===== src/rtl/mem_arb_pkg.sv =====
// Shared types and constants for the data-memory port arbiter.
// The optional statistics counters are enabled with MEM_ARB_STATS_EN.
package mem_arb_pkg;

  localparam int MAX_WAIT_DEF = 4;
  localparam int WAIT_W       = 4;   // wide enough for the largest legal MAX_WAIT (15)
  localparam int STAT_W       = 32;

  typedef enum logic [1:0] {
    PIPE  = 2'd0,
    DBG   = 2'd1,
    DRAIN = 2'd2
  } arb_state_e;

  function automatic logic [STAT_W-1:0] sat_inc(input logic [STAT_W-1:0] v, input logic en);
    return (en && (v != '1)) ? v + 1'b1 : v;
  endfunction

endpackage


===== src/rtl/mem_port_arbiter_if.sv =====
// Bundle of pipeline, debug and memory-port signals around the arbiter.
// slave is the arbiter's view; master is the requesters/memory view.
interface mem_port_arbiter_if #(
    parameter int ADDR_W = 32,
    parameter int DATA_W = 32
);
    logic              p_req;
    logic              p_we;
    logic [ADDR_W-1:0] p_addr;
    logic [DATA_W-1:0] p_wdata;
    logic              p_stall;
    logic [DATA_W-1:0] p_rdata;

    logic              d_req;
    logic              d_we;
    logic              d_lock;
    logic [ADDR_W-1:0] d_addr;
    logic [DATA_W-1:0] d_wdata;
    logic              d_gnt;
    logic              d_rvalid;
    logic [DATA_W-1:0] d_rdata;

    logic [ADDR_W-1:0] mem_addr;
    logic [DATA_W-1:0] mem_wdata;
    logic              mem_we;
    logic              mem_re;
    logic [DATA_W-1:0] mem_rdata;

    modport slave (
        input  p_req, p_we, p_addr, p_wdata,
        input  d_req, d_we, d_lock, d_addr, d_wdata,
        input  mem_rdata,
        output p_stall, p_rdata,
        output d_gnt, d_rvalid, d_rdata,
        output mem_addr, mem_wdata, mem_we, mem_re
    );

    modport master (
        output p_req, p_we, p_addr, p_wdata,
        output d_req, d_we, d_lock, d_addr, d_wdata,
        output mem_rdata,
        input  p_stall, p_rdata,
        input  d_gnt, d_rvalid, d_rdata,
        input  mem_addr, mem_wdata, mem_we, mem_re
    );

endinterface


===== src/rtl/arb_wait_counter.sv =====
// Debug starvation counter: counts cycles the debug port loses to the pipeline,
// saturating at MAX_WAIT; sat tells the arbiter to hand the port to debug.
module arb_wait_counter
    import mem_arb_pkg::*;
#(
    parameter int MAX_WAIT = MAX_WAIT_DEF
) (
    input  logic clk,
    input  logic rst,
    input  logic inc,
    input  logic clr,
    output logic sat
);

    localparam logic [WAIT_W-1:0] MAX_CNT = WAIT_W'(MAX_WAIT);

    logic [WAIT_W-1:0] cnt;

    // NOTE: state registers use non-blocking (<=) so every flop samples pre-edge values.
    always_ff @(posedge clk) begin
        if (rst || clr) begin
            cnt <= '0;
        end else if (inc && (cnt != MAX_CNT)) begin
            cnt <= cnt + 1'b1;
        end
    end

    assign sat = (cnt == MAX_CNT);

endmodule


===== src/rtl/mem_port_arbiter.sv =====
// Shares one data-memory port between the MEM-stage pipeline and a debug/loader
// port. Define MEM_ARB_STATS_EN to add saturating stall/grant counters.
module mem_port_arbiter
    import mem_arb_pkg::*;
#(
    parameter int ADDR_W   = 32,
    parameter int DATA_W   = 32,
    parameter int MAX_WAIT = MAX_WAIT_DEF
) (
    input  logic                clk,
    input  logic                rst,
    mem_port_arbiter_if.slave   bus
`ifdef MEM_ARB_STATS_EN
    ,
    output logic [STAT_W-1:0]   stall_cnt,
    output logic [STAT_W-1:0]   dbg_cnt
`endif
);

    arb_state_e        state;
    logic              rvalid_q;
    logic              pipe_rd_q;

    logic              wait_sat;
    logic              wait_inc;
    logic              wait_clr;
    logic              go_dbg;

    logic [ADDR_W-1:0] addr_mux;
    logic [DATA_W-1:0] wdata_mux;
    logic              we_mux;
    logic              re_mux;
    logic              gnt;
    logic              stall;
    logic              rvalid;

    assign go_dbg   = (state == PIPE) && bus.d_req && (!bus.p_req || wait_sat);
    assign wait_inc = (state == PIPE) && bus.d_req && bus.p_req;
    assign wait_clr = !bus.d_req || go_dbg;

    arb_wait_counter #(
        .MAX_WAIT (MAX_WAIT)
    ) u_wait (
        .clk (clk),
        .rst (rst),
        .inc (wait_inc),
        .clr (wait_clr),
        .sat (wait_sat)
    );

    // NOTE: every always_comb output gets a default first, so no path can infer a latch.
    always_comb begin
        addr_mux  = '0;
        wdata_mux = '0;
        we_mux    = 1'b0;
        re_mux    = 1'b0;
        gnt       = 1'b0;
        stall     = 1'b0;
        case (state)
            PIPE: begin
                if (bus.p_req) begin
                    addr_mux  = bus.p_addr;
                    wdata_mux = bus.p_wdata;
                    we_mux    = bus.p_we;
                    re_mux    = !bus.p_we;
                end
            end
            DBG: begin
                stall = bus.p_req;
                if (bus.d_req) begin
                    gnt       = 1'b1;
                    addr_mux  = bus.d_addr;
                    wdata_mux = bus.d_wdata;
                    we_mux    = bus.d_we;
                    re_mux    = !bus.d_we;
                end
            end
            DRAIN: begin
                stall = bus.p_req;
            end
            default: begin
            end
        endcase
    end

    always_ff @(posedge clk) begin
        if (rst) begin
            state     <= PIPE;
            rvalid_q  <= 1'b0;
            pipe_rd_q <= 1'b0;
        end else begin
            rvalid_q  <= gnt && !bus.d_we;
            pipe_rd_q <= (state == PIPE) && re_mux;
            case (state)
                PIPE: begin
                    if (go_dbg) state <= DBG;
                end
                DBG: begin
                    if (!bus.d_req) begin
                        state <= PIPE;
                    end else if (!bus.d_lock) begin
                        state <= bus.d_we ? PIPE : DRAIN;
                    end
                end
                DRAIN:   state <= PIPE;
                default: state <= PIPE;
            endcase
        end
    end

    // A reset landing while a debug read is in flight must suppress its return pulse.
    assign rvalid = rvalid_q && !rst;

    assign bus.mem_addr  = addr_mux;
    assign bus.mem_wdata = wdata_mux;
    assign bus.mem_we    = we_mux;
    assign bus.mem_re    = re_mux;
    assign bus.d_gnt     = gnt;
    assign bus.p_stall   = stall;
    assign bus.d_rvalid  = rvalid;
    assign bus.d_rdata   = rvalid    ? bus.mem_rdata : '0;
    assign bus.p_rdata   = pipe_rd_q ? bus.mem_rdata : '0;

`ifdef MEM_ARB_STATS_EN
    always_ff @(posedge clk) begin
        if (rst) begin
            stall_cnt <= '0;
            dbg_cnt   <= '0;
        end else begin
            stall_cnt <= sat_inc(stall_cnt, stall);
            dbg_cnt   <= sat_inc(dbg_cnt, gnt);
        end
    end
`endif

endmodule


===== src/flat_wrapper.sv =====
// flat-port wrapper written by rule: the top's interface ports become plain ports
module mem_port_arbiter_flat import mem_arb_pkg::*;
#(
    parameter int ADDR_W   = 32,
    parameter int DATA_W   = 32,
    parameter int MAX_WAIT = MAX_WAIT_DEF
)
  (clk, rst, bus_p_req, bus_p_we, bus_p_addr, bus_p_wdata, bus_d_req, bus_d_we, bus_d_lock, bus_d_addr, bus_d_wdata, bus_mem_rdata, bus_p_stall, bus_p_rdata, bus_d_gnt, bus_d_rvalid, bus_d_rdata, bus_mem_addr, bus_mem_wdata, bus_mem_we, bus_mem_re);
  mem_port_arbiter_if #(.ADDR_W(ADDR_W), .DATA_W(DATA_W)) bus_i ();
  input  logic clk;
  input  logic rst;
  input wire logic [$bits(bus_i.p_req)-1:0] bus_p_req;
  input wire logic [$bits(bus_i.p_we)-1:0] bus_p_we;
  input wire logic [$bits(bus_i.p_addr)-1:0] bus_p_addr;
  input wire logic [$bits(bus_i.p_wdata)-1:0] bus_p_wdata;
  input wire logic [$bits(bus_i.d_req)-1:0] bus_d_req;
  input wire logic [$bits(bus_i.d_we)-1:0] bus_d_we;
  input wire logic [$bits(bus_i.d_lock)-1:0] bus_d_lock;
  input wire logic [$bits(bus_i.d_addr)-1:0] bus_d_addr;
  input wire logic [$bits(bus_i.d_wdata)-1:0] bus_d_wdata;
  input wire logic [$bits(bus_i.mem_rdata)-1:0] bus_mem_rdata;
  output wire logic [$bits(bus_i.p_stall)-1:0] bus_p_stall;
  output wire logic [$bits(bus_i.p_rdata)-1:0] bus_p_rdata;
  output wire logic [$bits(bus_i.d_gnt)-1:0] bus_d_gnt;
  output wire logic [$bits(bus_i.d_rvalid)-1:0] bus_d_rvalid;
  output wire logic [$bits(bus_i.d_rdata)-1:0] bus_d_rdata;
  output wire logic [$bits(bus_i.mem_addr)-1:0] bus_mem_addr;
  output wire logic [$bits(bus_i.mem_wdata)-1:0] bus_mem_wdata;
  output wire logic [$bits(bus_i.mem_we)-1:0] bus_mem_we;
  output wire logic [$bits(bus_i.mem_re)-1:0] bus_mem_re;
  assign bus_i.p_req = bus_p_req;
  assign bus_i.p_we = bus_p_we;
  assign bus_i.p_addr = bus_p_addr;
  assign bus_i.p_wdata = bus_p_wdata;
  assign bus_i.d_req = bus_d_req;
  assign bus_i.d_we = bus_d_we;
  assign bus_i.d_lock = bus_d_lock;
  assign bus_i.d_addr = bus_d_addr;
  assign bus_i.d_wdata = bus_d_wdata;
  assign bus_i.mem_rdata = bus_mem_rdata;
  assign bus_p_stall = bus_i.p_stall;
  assign bus_p_rdata = bus_i.p_rdata;
  assign bus_d_gnt = bus_i.d_gnt;
  assign bus_d_rvalid = bus_i.d_rvalid;
  assign bus_d_rdata = bus_i.d_rdata;
  assign bus_mem_addr = bus_i.mem_addr;
  assign bus_mem_wdata = bus_i.mem_wdata;
  assign bus_mem_we = bus_i.mem_we;
  assign bus_mem_re = bus_i.mem_re;
  mem_port_arbiter #(.ADDR_W(ADDR_W), .DATA_W(DATA_W), .MAX_WAIT(MAX_WAIT)) u_core (.clk(clk), .rst(rst), .bus(bus_i));
endmodule

===== config.mk =====
export PLATFORM = asap7
export DESIGN_NAME = mem_port_arbiter_flat
export DESIGN_NICKNAME = d
export VERILOG_FILES = /design/src/rtl/mem_arb_pkg.sv /design/src/rtl/mem_port_arbiter_if.sv /design/src/rtl/arb_wait_counter.sv /design/src/rtl/mem_port_arbiter.sv /design/src/flat_wrapper.sv
export SDC_FILE = /design/constraint.sdc
export NUM_CORES = 1
export LEC_CHECK = 0
export BUFFER_PORTS_ARGS = -buffer_cell BUFx2_ASAP7_75t_R
export CAP_MARGIN = 20
export CORE_MARGIN = 3
export CORE_UTILIZATION = 28
export CORNER = BC
export DETAILED_ROUTE_END_ITERATION = 16
export PLACE_DENSITY = 0.77
export SYNTH_ARGS = -nofsm -noshare
export SYNTH_HDL_FRONTEND = slang
export SYNTH_SLANG_ARGS = --single-unit

===== constraint.sdc =====
# times in ps, capacitances in fF
create_clock -name clk -period 160 [get_ports clk]
set_clock_uncertainty 5 [all_clocks]
set_input_delay 32 -clock clk [delete_from_list [all_inputs] [get_ports clk]]
set_output_delay 32 -clock clk [all_outputs]
set_load 1 [all_outputs]

==> impl_metrics.tcl, run 1 <==
set metrics [dict create \
    crit_arrival_ps 166 \
    yosys_most_used_dff "DFFHQNx1" \
    dieArea_um2 226 \
    r2r-end "u_core.u_wait.cnt[3]" \
    cts_tree "built" \
    end_kind "output pin" \
    power_density_nw_per_um2 8080 \
    reg2regPathDepth 6 \
    grt_pass1_wl_um 2530 \
    fin_nets 671 \
    syn2layout_area_growth_pct 144 \
    synthesis.nets 364 \
    worstPathMaxFanout 43 \
    initial_utilization 0.295 \
    syn_area_per_cell_um2 0.116 \
    min_to "u_core.pipe_rd_q" \
    async_flop_share 0 \
    drc 0 \
    drive_gt1_frac 0.851 \
    holdPathStages 3 \
    max_stage_delay_ps 43 \
    synth_area_leaders "AO22x1 (27%), AND2x2 (26%), AO22x2 (12%)" \
    crit_chain "AND3x2 -> BUFx12f -> AO22x1 -> BUFx2" \
    total_leakage_power_nw 44.4 \
    seqPwrFrac 0.174 \
    hold_class "primary input to register" \
    p_int_w 0.000303 \
    timing.rr.start "u_core.state[1]" \
    finalWeightedCongestion 0.567 \
    synth_warnings 1 \
    placement_rows 32 \
    path_delay_family "flip-flops" \
    fin_ws_ps -43.3 \
    maxSlewViolCount 0 \
    slew_headroom 0.849 \
    start_kind "register" \
    finalSetupViolations 135 \
    outcome "finished, violations left" \
    cap_viol_max_count 0 \
    violations "negative setup slack" \
    timing.hold.ws_ps 15.8 \
    cts_inserted_buffers 3 \
    yosys.area.top_type "AO22x1" \
    comb_power_share 0.714 \
    timing.critical_path.buf_inv 2 \
    cp.depth 4 \
    period_needed_ps 203 \
    crit_slowest_cell "DFFHQNx1" \
    ioPinCount 300 \
    drt-m2-wl_um 485 \
    clk_latency_ps 27 \
    drt_pass1_iterations 4 \
    n_fill_cell 347 \
    dpl_cell_area_um2 45.3 \
    die_h_um 15.0 \
    final_area_um2 55.7 \
    synthDistinctLibCells 28 \
    hold_viol_final 0 \
    num_antenna_cells 0 \
    finalCritPeriodShare 1.27 \
    dpl.hpwl_um 1600 \
    rsz0062_at_grt "yes" \
    cts_root_buf "BUFx2" \
    seq_area_frac_synth 0.102 \
    via_per_inst 6.39 \
    finalWirelength_um 2060 \
    p_sw_frac 0.326 \
    synthCells 197 \
    port_buffers 299 \
    p_switching_w 0.000147 \
    clkTransAtPathRegs_ps 11 \
    cp.required_ps 123 \
    regToRegSetupSlack_ps -5 \
    peakVddDrop_v 0.00258 \
    avgRoutedWirePerCell_um 3.63 \
    clockPowerShare 0.112 \
    min-delay-start "bus_p_we" \
    drtIter0Drc 100 \
    synth_top_area_frac 0.270 \
    syn_area_um2 22.8 \
    vias 3617 \
    path_class "register to output pin" \
    ys_seq_elements 8 \
    max-clock-path-buffers 2 \
    fmax_ghz 4.92 \
    grt_pass1_vias 3447 \
    fp.coreArea_um2 77.4 \
    ant_nets 0 \
    track_usage 0.0945 \
    dr_wl_m3_um 733 \
    m4_wirelength_um 488 \
    die_w_um 15.0 \
    grt-ovfl-total 0 \
    clock_sinks 8 \
    grt_max_degree 44 \
    worst_pin_slew_ps 48.2 \
    h-tree-depth 1 \
]
worst max-delay path by stage:
stage / start / to / slack, ps
after floorplan: u_core.state[1] / bus_mem_wdata[19] / -3
after global placement: bus_d_req / bus_mem_wdata[7] / -23
after detailed placement: bus_d_req / bus_mem_addr[20] / -24
after CTS: u_core.state[1] / bus_mem_we / -37
after global routing: u_core.state[1] / bus_mem_addr[22] / -46
final: u_core.state[0] / bus_mem_addr[30] / -43
through the flow:
stage	cells	power (W)	utilization	worst slack [ps]	TNS (ps)
3_3_place_gp	549	0.000346	0.585	-22.8	-1448
2_1_floorplan	197	0.000185	-	-3.16	-53.5
6_report	566	0.000450	0.719	-43.3	-3452
4_1_cts	564	0.000433	0.672	-36.8	-3053
5_1_grt	566	0.000465	0.719	-45.8	-3970
3_5_place_dp	549	0.000349	0.585	-24.3	-1529
cell usage after synthesis (all sizes together), types with 2 or more instances:
cell type and n:
AND2 68, AND3 4, AO22 66, BUF 20, DFFHQN 8, INV 11, NAND2 3, NOR2 2
OR2 2, XNOR2 3
power groups by stage:
stage | Clock, W | Combinational (W) | Sequential, W
CTS | 0.0000508 | 0.000304 | 0.0000784
global route | 0.0000528 | 0.000334 | 0.0000785
floorplan | 0 | 0.000104 | 0.0000807
finish | 0.0000502 | 0.000321 | 0.0000784
detailed placement | 0 | 0.000268 | 0.0000807
global placement | 0 | 0.000266 | 0.0000806
cell families (layout without fill, tap and decap cells):
| group | after synthesis | after routing | synth area share |
|---|---|---|---|
| buf+inv | 31 | 336 | 0.119 |
| simple gates | 84 | 84 | 0.335 |
| xor+xnor | 4 | 4 | 0.0287 |
| flops | 8 | 8 | 0.102 |
| compound gates | 70 | 70 | 0.415 |
tightest hold or removal path: stages:
cell	delay, ps
BUFx2	11
INVx1	5
AND3x1	11
registers in the layout, summed over array words and instances (netlist names):
name	count
u_core.rvalid_q	1
u_core.pipe_rd_q	1
u_core.state	2
u_core.u_wait.cnt	4
metal layers:
metal	vias up	GRT usage	part of all wire
M7	-	0	0
M6	0	0	0
M5	0	0.0991	0.17
M4	178	0.125	0.24
M3	415	0.135	0.36
M2	1705	0.127	0.24
M1	1319	-	-
cell usage in the layout, fill, tap and decap left out, types with 2 or more instances in the layout:
master,n
DFFHQNx1,8
NAND2x1,3
BUFx6f,67
NOR2x1,2
XNOR2x2,2
AND2x2,9
AO22x2,22
BUFx2,213
INVx2,2
INVx1,8
AO22x1,44
BUFx3,42
AND3x1,2
AND2x4,59
what timing repair did:
item | in CTS | in global routing
setup buffers | 5 | 4
cloned | 8 | 1
resized for setup | 165 | 87
setup endpoints to repair | 133 | 133
pin swaps | 27 | 31
hold buffers | 0 | 0
cell type report:
class,instances,area [µm²],area share
Tap cell,64,1.87,0.0335
Multi-Input combinational cell,158,21.3,0.383
Inverter,11,0.656,0.0118
Clock buffer,3,0.219,0.00393
Sequential cell,8,2.33,0.0419
Timing Repair Buffer,320,29.0,0.521
Timing Repair inverter,2,0.248,0.00445
No activity file was read; power rests on OpenSTA's default activity.
==> run 2, diff against run 1 <==
--- a/config.mk
+++ b/config.mk
@@ -12,6 +12,7 @@
 export CORNER = BC
 export DETAILED_ROUTE_END_ITERATION = 16
 export PLACE_DENSITY = 0.77
+export SETUP_SLACK_MARGIN = 30.0
 export SYNTH_ARGS = -nofsm -noshare
 export SYNTH_HDL_FRONTEND = slang
 export SYNTH_SLANG_ARGS = --single-unit
==> run 2 against run 1 <==
Compared with the run above:
- the run still ends with negative setup slack unresolved
- fmax up 0.49%
- die area unchanged
- power up 3.2%
- global-route usage up 0.21 points
- flip-flop and latch count unchanged
- non-clock buffer count up 11
==> impl_metrics.tcl, run 2 (same netlist as run 1, synthesis figures left out) <==
set metrics [dict create \
    ioPinCount 300 \
    final_common_cell "BUFx2" \
    maxSlewViolCount 0 \
    grt_pass1_wl_um 2590 \
    path_class "register to output pin" \
    die_h_um 15.0 \
    crit_arrival_ps 165 \
    drt-m2-wl_um 509 \
    h-tree-depth 1 \
    outcome "finished, violations left" \
    die_w_um 15.0 \
    crit_start "u_core.state[1]" \
    drt_pass1_iterations 3 \
    rsz0062_at_grt "yes" \
    fin_nets 680 \
    final_cell_mix "BUFx2 (204), BUFx6f (73), AND2x4 (59)" \
    peakVddDrop_v 0.00342 \
    dpl.hpwl_um 1670 \
    avgRoutedWirePerCell_um 3.70 \
    grt_pass1_vias 3652 \
    power.total_w 0.000464 \
    timing.rr.start "u_core.state[1]" \
    start_kind "register" \
    dpl_cell_area_um2 46.5 \
    clk_latency_ps 28 \
    comb_power_share 0.723 \
    regToRegSetupSlack_ps -8 \
    worstPathMaxFanout 10 \
    placement_rows 32 \
    end_kind "output pin" \
    fmax_ghz 4.94 \
    fin_ws_ps -42.3 \
    port_buffers 299 \
    grt_max_degree 35 \
    violations "negative setup slack" \
    finalCritPeriodShare 1.26 \
    worst_pin_slew_ps 34.0 \
    reg.largest.list "u_core.u_wait.cnt x4, u_core.state x2" \
    largest_reg_flops 4 \
    clkTransAtPathRegs_ps 11 \
    cp.required_ps 123 \
    num_antenna_cells 0 \
    drive_gt1_frac 0.861 \
    clock_sinks 8 \
    initial_utilization 0.295 \
    cts_root_buf "BUFx2" \
    cap_viol_max_count 0 \
    syn2layout_area_growth_pct 154 \
    via_per_inst 6.48 \
    slew_headroom 0.894 \
    ant_nets 0 \
    vias 3727 \
    total_leakage_power_nw 47.8 \
    reg2regPathDepth 6 \
    drtIter0Drc 57 \
    hold_buffers 0 \
    p_switching_w 0.000151 \
    cts_inserted_buffers 3 \
    dieArea_um2 226 \
    max-clock-path-buffers 2 \
    dr_wl_m3_um 802 \
    r2r-end "u_core.u_wait.cnt[3]" \
    grt-ovfl-total 0 \
    finalSetupTns_ps -3475 \
    hold_class "primary input to register" \
    seqPwrFrac 0.169 \
    finalWeightedCongestion 0.603 \
    track_usage 0.0967 \
    period_needed_ps 202 \
    clockPowerShare 0.108 \
    crit_path_end "bus_mem_wdata[5]" \
    p_sw_frac 0.326 \
    fp.coreArea_um2 77.4 \
    finalSetupViolations 134 \
    drc 0 \
    largest-register "u_core.u_wait.cnt" \
    m4_wirelength_um 525 \
    cts_tree "built" \
    finalWirelength_um 2130 \
    power_density_nw_per_um2 8010 \
    hold_viol_final 0 \
    final_area_um2 57.9 \
    p_int_w 0.000313 \
]
## run 2: cell types whose count changed in the layout (fill, tap and decap cells not counted), moves of 2 or more
cell / previous run / this run
AO22x2: 22 / 24
BUFx3: 42 / 51
BUFx12f: 1 / 6
BUFx6f: 67 / 73
BUFx2: 213 / 204
AO22x1: 44 / 42
## run 2: layer usage
metal | global-route usage | up-vias | share of wire
M7 | 0 | - | 0
M6 | 0 | 0 | 0
M5 | 0.0835 | 2 | 0.14
M4 | 0.120 | 165 | 0.25
M3 | 0.150 | 486 | 0.38
M2 | 0.139 | 1737 | 0.24
M1 | - | 1337 | -
## run 2: final cells by class
class | count | area, µm²
repair buffers | 331 | 31.3
multi-input cells | 158 | 21.5
fillers | 328 | 19.6
flip-flops and latches | 8 | 2.33
well taps | 64 | 1.87
inverters | 11 | 0.612
clock buffers | 3 | 0.219
## run 2: how the worst min path moves through the flow
stage,from,end,slack (ps),depth (start not counted)
6_report,bus_p_we,u_core.pipe_rd_q,15,3
5_1_grt,bus_d_lock,u_core.state[1],17,3
4_1_cts,bus_p_we,u_core.pipe_rd_q,15,3
3_5_place_dp,u_core.u_wait.cnt[3],u_core.u_wait.cnt[3],45,2
3_3_place_gp,u_core.u_wait.cnt[3],u_core.u_wait.cnt[3],43,2
2_1_floorplan,rst,u_core.state[0],22,1
## run 2: timing repair
| item | CTS | global route |
|---|---|---|
| resized for setup | 168 | 91 |
| cloned | 6 | 1 |
| setup buffers | 4 | 3 |
| endpoints found under the hold margin | 0 | 0 |
| pin swaps | 39 | 30 |
| setup endpoints to repair | 139 | 141 |
## run 2: power groups by stage
stage          sequential, W  combinational, W  clock (W)
3_5_place_dp       0.0000808          0.000276          0
3_3_place_gp       0.0000807          0.000274          0
2_1_floorplan      0.0000807          0.000105          0
4_1_cts            0.0000785          0.000315  0.0000500
6_report           0.0000785          0.000335  0.0000503
5_1_grt            0.0000785          0.000349  0.0000522
## run 2: critical path: stages, from the launching register on
cell and delay, ps:
DFFHQNx1 43, NAND2x1 13, OR2x6 20, INVx8 8
BUFx6f 16, AO22x1 20, BUFx2 15
## run 2: stage by stage
stage	hold slack (ps)	setup slack, ps	util	instances
final	15.5	-42.3	0.748	575
after global routing	17.4	-47.6	0.748	575
after CTS	15.4	-39.4	0.690	571
after detailed placement	44.6	-16.7	0.600	558
after global placement	42.9	-14.8	0.600	558
after floorplan	21.7	-3.05	-	197
==> run 3, diff against run 2 <==
--- a/config.mk
+++ b/config.mk
@@ -11,6 +11,7 @@
 export CORE_UTILIZATION = 28
 export CORNER = BC
 export DETAILED_ROUTE_END_ITERATION = 16
+export GPL_TIMING_DRIVEN = 1
 export PLACE_DENSITY = 0.77
 export SETUP_SLACK_MARGIN = 30.0
 export SYNTH_ARGS = -nofsm -noshare
==> constraint.sdc (replaced) <==
# times in ps, capacitances in fF
create_clock -name clk -period 160 [get_ports clk]
set_clock_uncertainty 5 [all_clocks]
set_input_delay 40 -clock clk [delete_from_list [all_inputs] [get_ports clk]]
set_output_delay 40 -clock clk [all_outputs]
set_load 1 [all_outputs]
==> run 3 against run 2 <==
Compared with the run above:
- the flow still finishes with violations (negative setup slack)
- flip-flop and latch count stayed put
- fmax shrank 4.6%
- largest power group unchanged
- first-iteration DRC count up 1.8%
- sequential share of layout area fell by 0.17 points
==> impl_metrics.tcl, run 3 (same netlist as run 1, synthesis figures left out) <==
set metrics [dict create \
    outcome "finished, violations left" \
    violations "negative setup slack" \
    finalWeightedCongestion 0.597 \
    holdPathStages 3 \
    worstPathMaxFanout 14 \
    ioPinCount 300 \
    track_usage 0.106 \
    regToRegSetupSlack_ps -16 \
    drive_gt1_frac 0.892 \
    timing.hold.ws_ps 23.6 \
    hold_viol_final 0 \
    grt_max_degree 15 \
    power.total_w 0.000496 \
    cts_root_buf "BUFx2" \
    fin_cells 582 \
    die_h_um 15.0 \
    final_cell_mix "BUFx2 (194), BUFx6f (86), AND2x4 (65)" \
    period_needed_ps 212 \
    r2r-end "u_core.u_wait.cnt[3]" \
    grt_pass1_wl_um 2800 \
    grt-ovfl-total 0 \
    dieArea_um2 226 \
    power_density_nw_per_um2 8220 \
    drtIter0Drc 58 \
    fmax_ghz 4.72 \
    port_buffers 299 \
    timing.rr.start "u_core.state[1]" \
    hold_buffers 0 \
    total_leakage_power_nw 50.9 \
    reg.largest.list "u_core.u_wait.cnt x4, u_core.state x2" \
    syn2layout_area_growth_pct 164 \
    finalWirelength_um 2200 \
    largest-register "u_core.u_wait.cnt" \
    path_class "register to output pin" \
    maxSlewViolCount 0 \
    dpl.hpwl_um 1710 \
    peakVddDrop_v 0.00290 \
    drt_pass1_iterations 3 \
    drc 0 \
    ant_nets 0 \
    min-delay-start "bus_d_lock" \
    crit_slowest_cell "DFFHQNx1" \
    reg2regPathDepth 7 \
    end_kind "output pin" \
    cts_inserted_buffers 3 \
    max-clock-path-buffers 2 \
    finalSetupViolations 138 \
    fin_nets 687 \
    finalCritPeriodShare 1.32 \
    clock_sinks 8 \
    crit_chain "BUFx3 -> OR2x6 -> INVx8 -> BUFx12f -> AO22x2 -> BUFx3" \
    fin_ws_ps -52.0 \
    crit_arrival_ps 167 \
    num_antenna_cells 0 \
    max_stage_delay_ps 38 \
    largest_reg_flops 4 \
    min_to "u_core.state[1]" \
    cts_tree "built" \
    worst_pin_slew_ps 38.5 \
    final_common_cell "BUFx2" \
    slew_headroom 0.880 \
    via_per_inst 6.62 \
    clkTransAtPathRegs_ps 11 \
    cpMostUsedCell "BUFx3" \
    dp.cells 556 \
    start_kind "register" \
    fp.coreArea_um2 77.4 \
    cap_viol_max_count 0 \
    h-tree-depth 1 \
    vias 3851 \
    cp.required_ps 115 \
    grt_pass1_vias 3833 \
    hold_class "primary input to register" \
    place_ws_ps -34.0 \
    initial_utilization 0.295 \
    avgRoutedWirePerCell_um 3.78 \
    rsz0062_at_grt "yes" \
    placement_rows 32 \
    clk_latency_ps 28 \
    die_w_um 15.0 \
]
[run 3: layer usage]
metal / track usage / up-vias / wire length, µm
M1: - / 1353 / -
M2: 0.147 / 1875 / 567
M3: 0.174 / 448 / 804
M4: 0.124 / 173 / 493
M5: 0.0898 / 2 / 333
M6: 0 / 0 / 0
M7: 0 / - / 0
[run 3: cell type report]
cell class / instances / area (µm²)
repair buffers: 336 / 32.8
multi-input cells: 159 / 22.4
fillers: 337 / 17.1
repair inverters: 1 / 0.0875
clock buffers: 3 / 0.219
well taps: 64 / 1.87
inverters: 11 / 0.612
flip-flops and latches: 8 / 2.33
[run 3: power breakdown]
part            total, W  internal, W  switching [W]  leakage (nW)
clock network  0.0000519    0.0000251      0.0000268         0.130
registers      0.0000783    0.0000773     0.00000102          1.31
logic           0.000366     0.000232       0.000134          49.5
total           0.000496     0.000334       0.000162          50.9
[run 3: worst max-delay path by stage]
stage | start | end | slack [ps]
after floorplan | u_core.state[1] | bus_mem_wdata[19] | -11
after global placement | bus_d_req | bus_mem_wdata[4] | -34
after detailed placement | bus_d_req | bus_mem_wdata[30] | -34
after CTS | u_core.state[0] | bus_mem_addr[5] | -50
after global routing | u_core.state[0] | bus_mem_addr[3] | -56
final | u_core.state[0] | bus_mem_wdata[20] | -52
[run 3: repair_timing]
action                     in CTS  in global routing
gates cloned                   17                  0
gates resized for setup       252                 50
setup endpoints to repair     139                139
pin swaps                      36                 39
setup buffers                   5                  1
[run 3: critical path: cells and delay by family, from the launching register on]
family                 cells  cell delay [ps]
AO/OA/AOI/OAI              1               18
flip-flops                 1               38
buffers and inverters      4               54
AND/OR/NAND/NOR            1               23
[run 3: metrics by stage]
step,setup TNS (ps),instance area (µm²),util
global route,-5323,60.4,0.780
global placement,-2077,47.5,0.613
floorplan,-353,24.5,-
detailed placement,-2118,47.5,0.613
CTS,-4501,57.9,0.748
finish,-4691,60.4,0.780
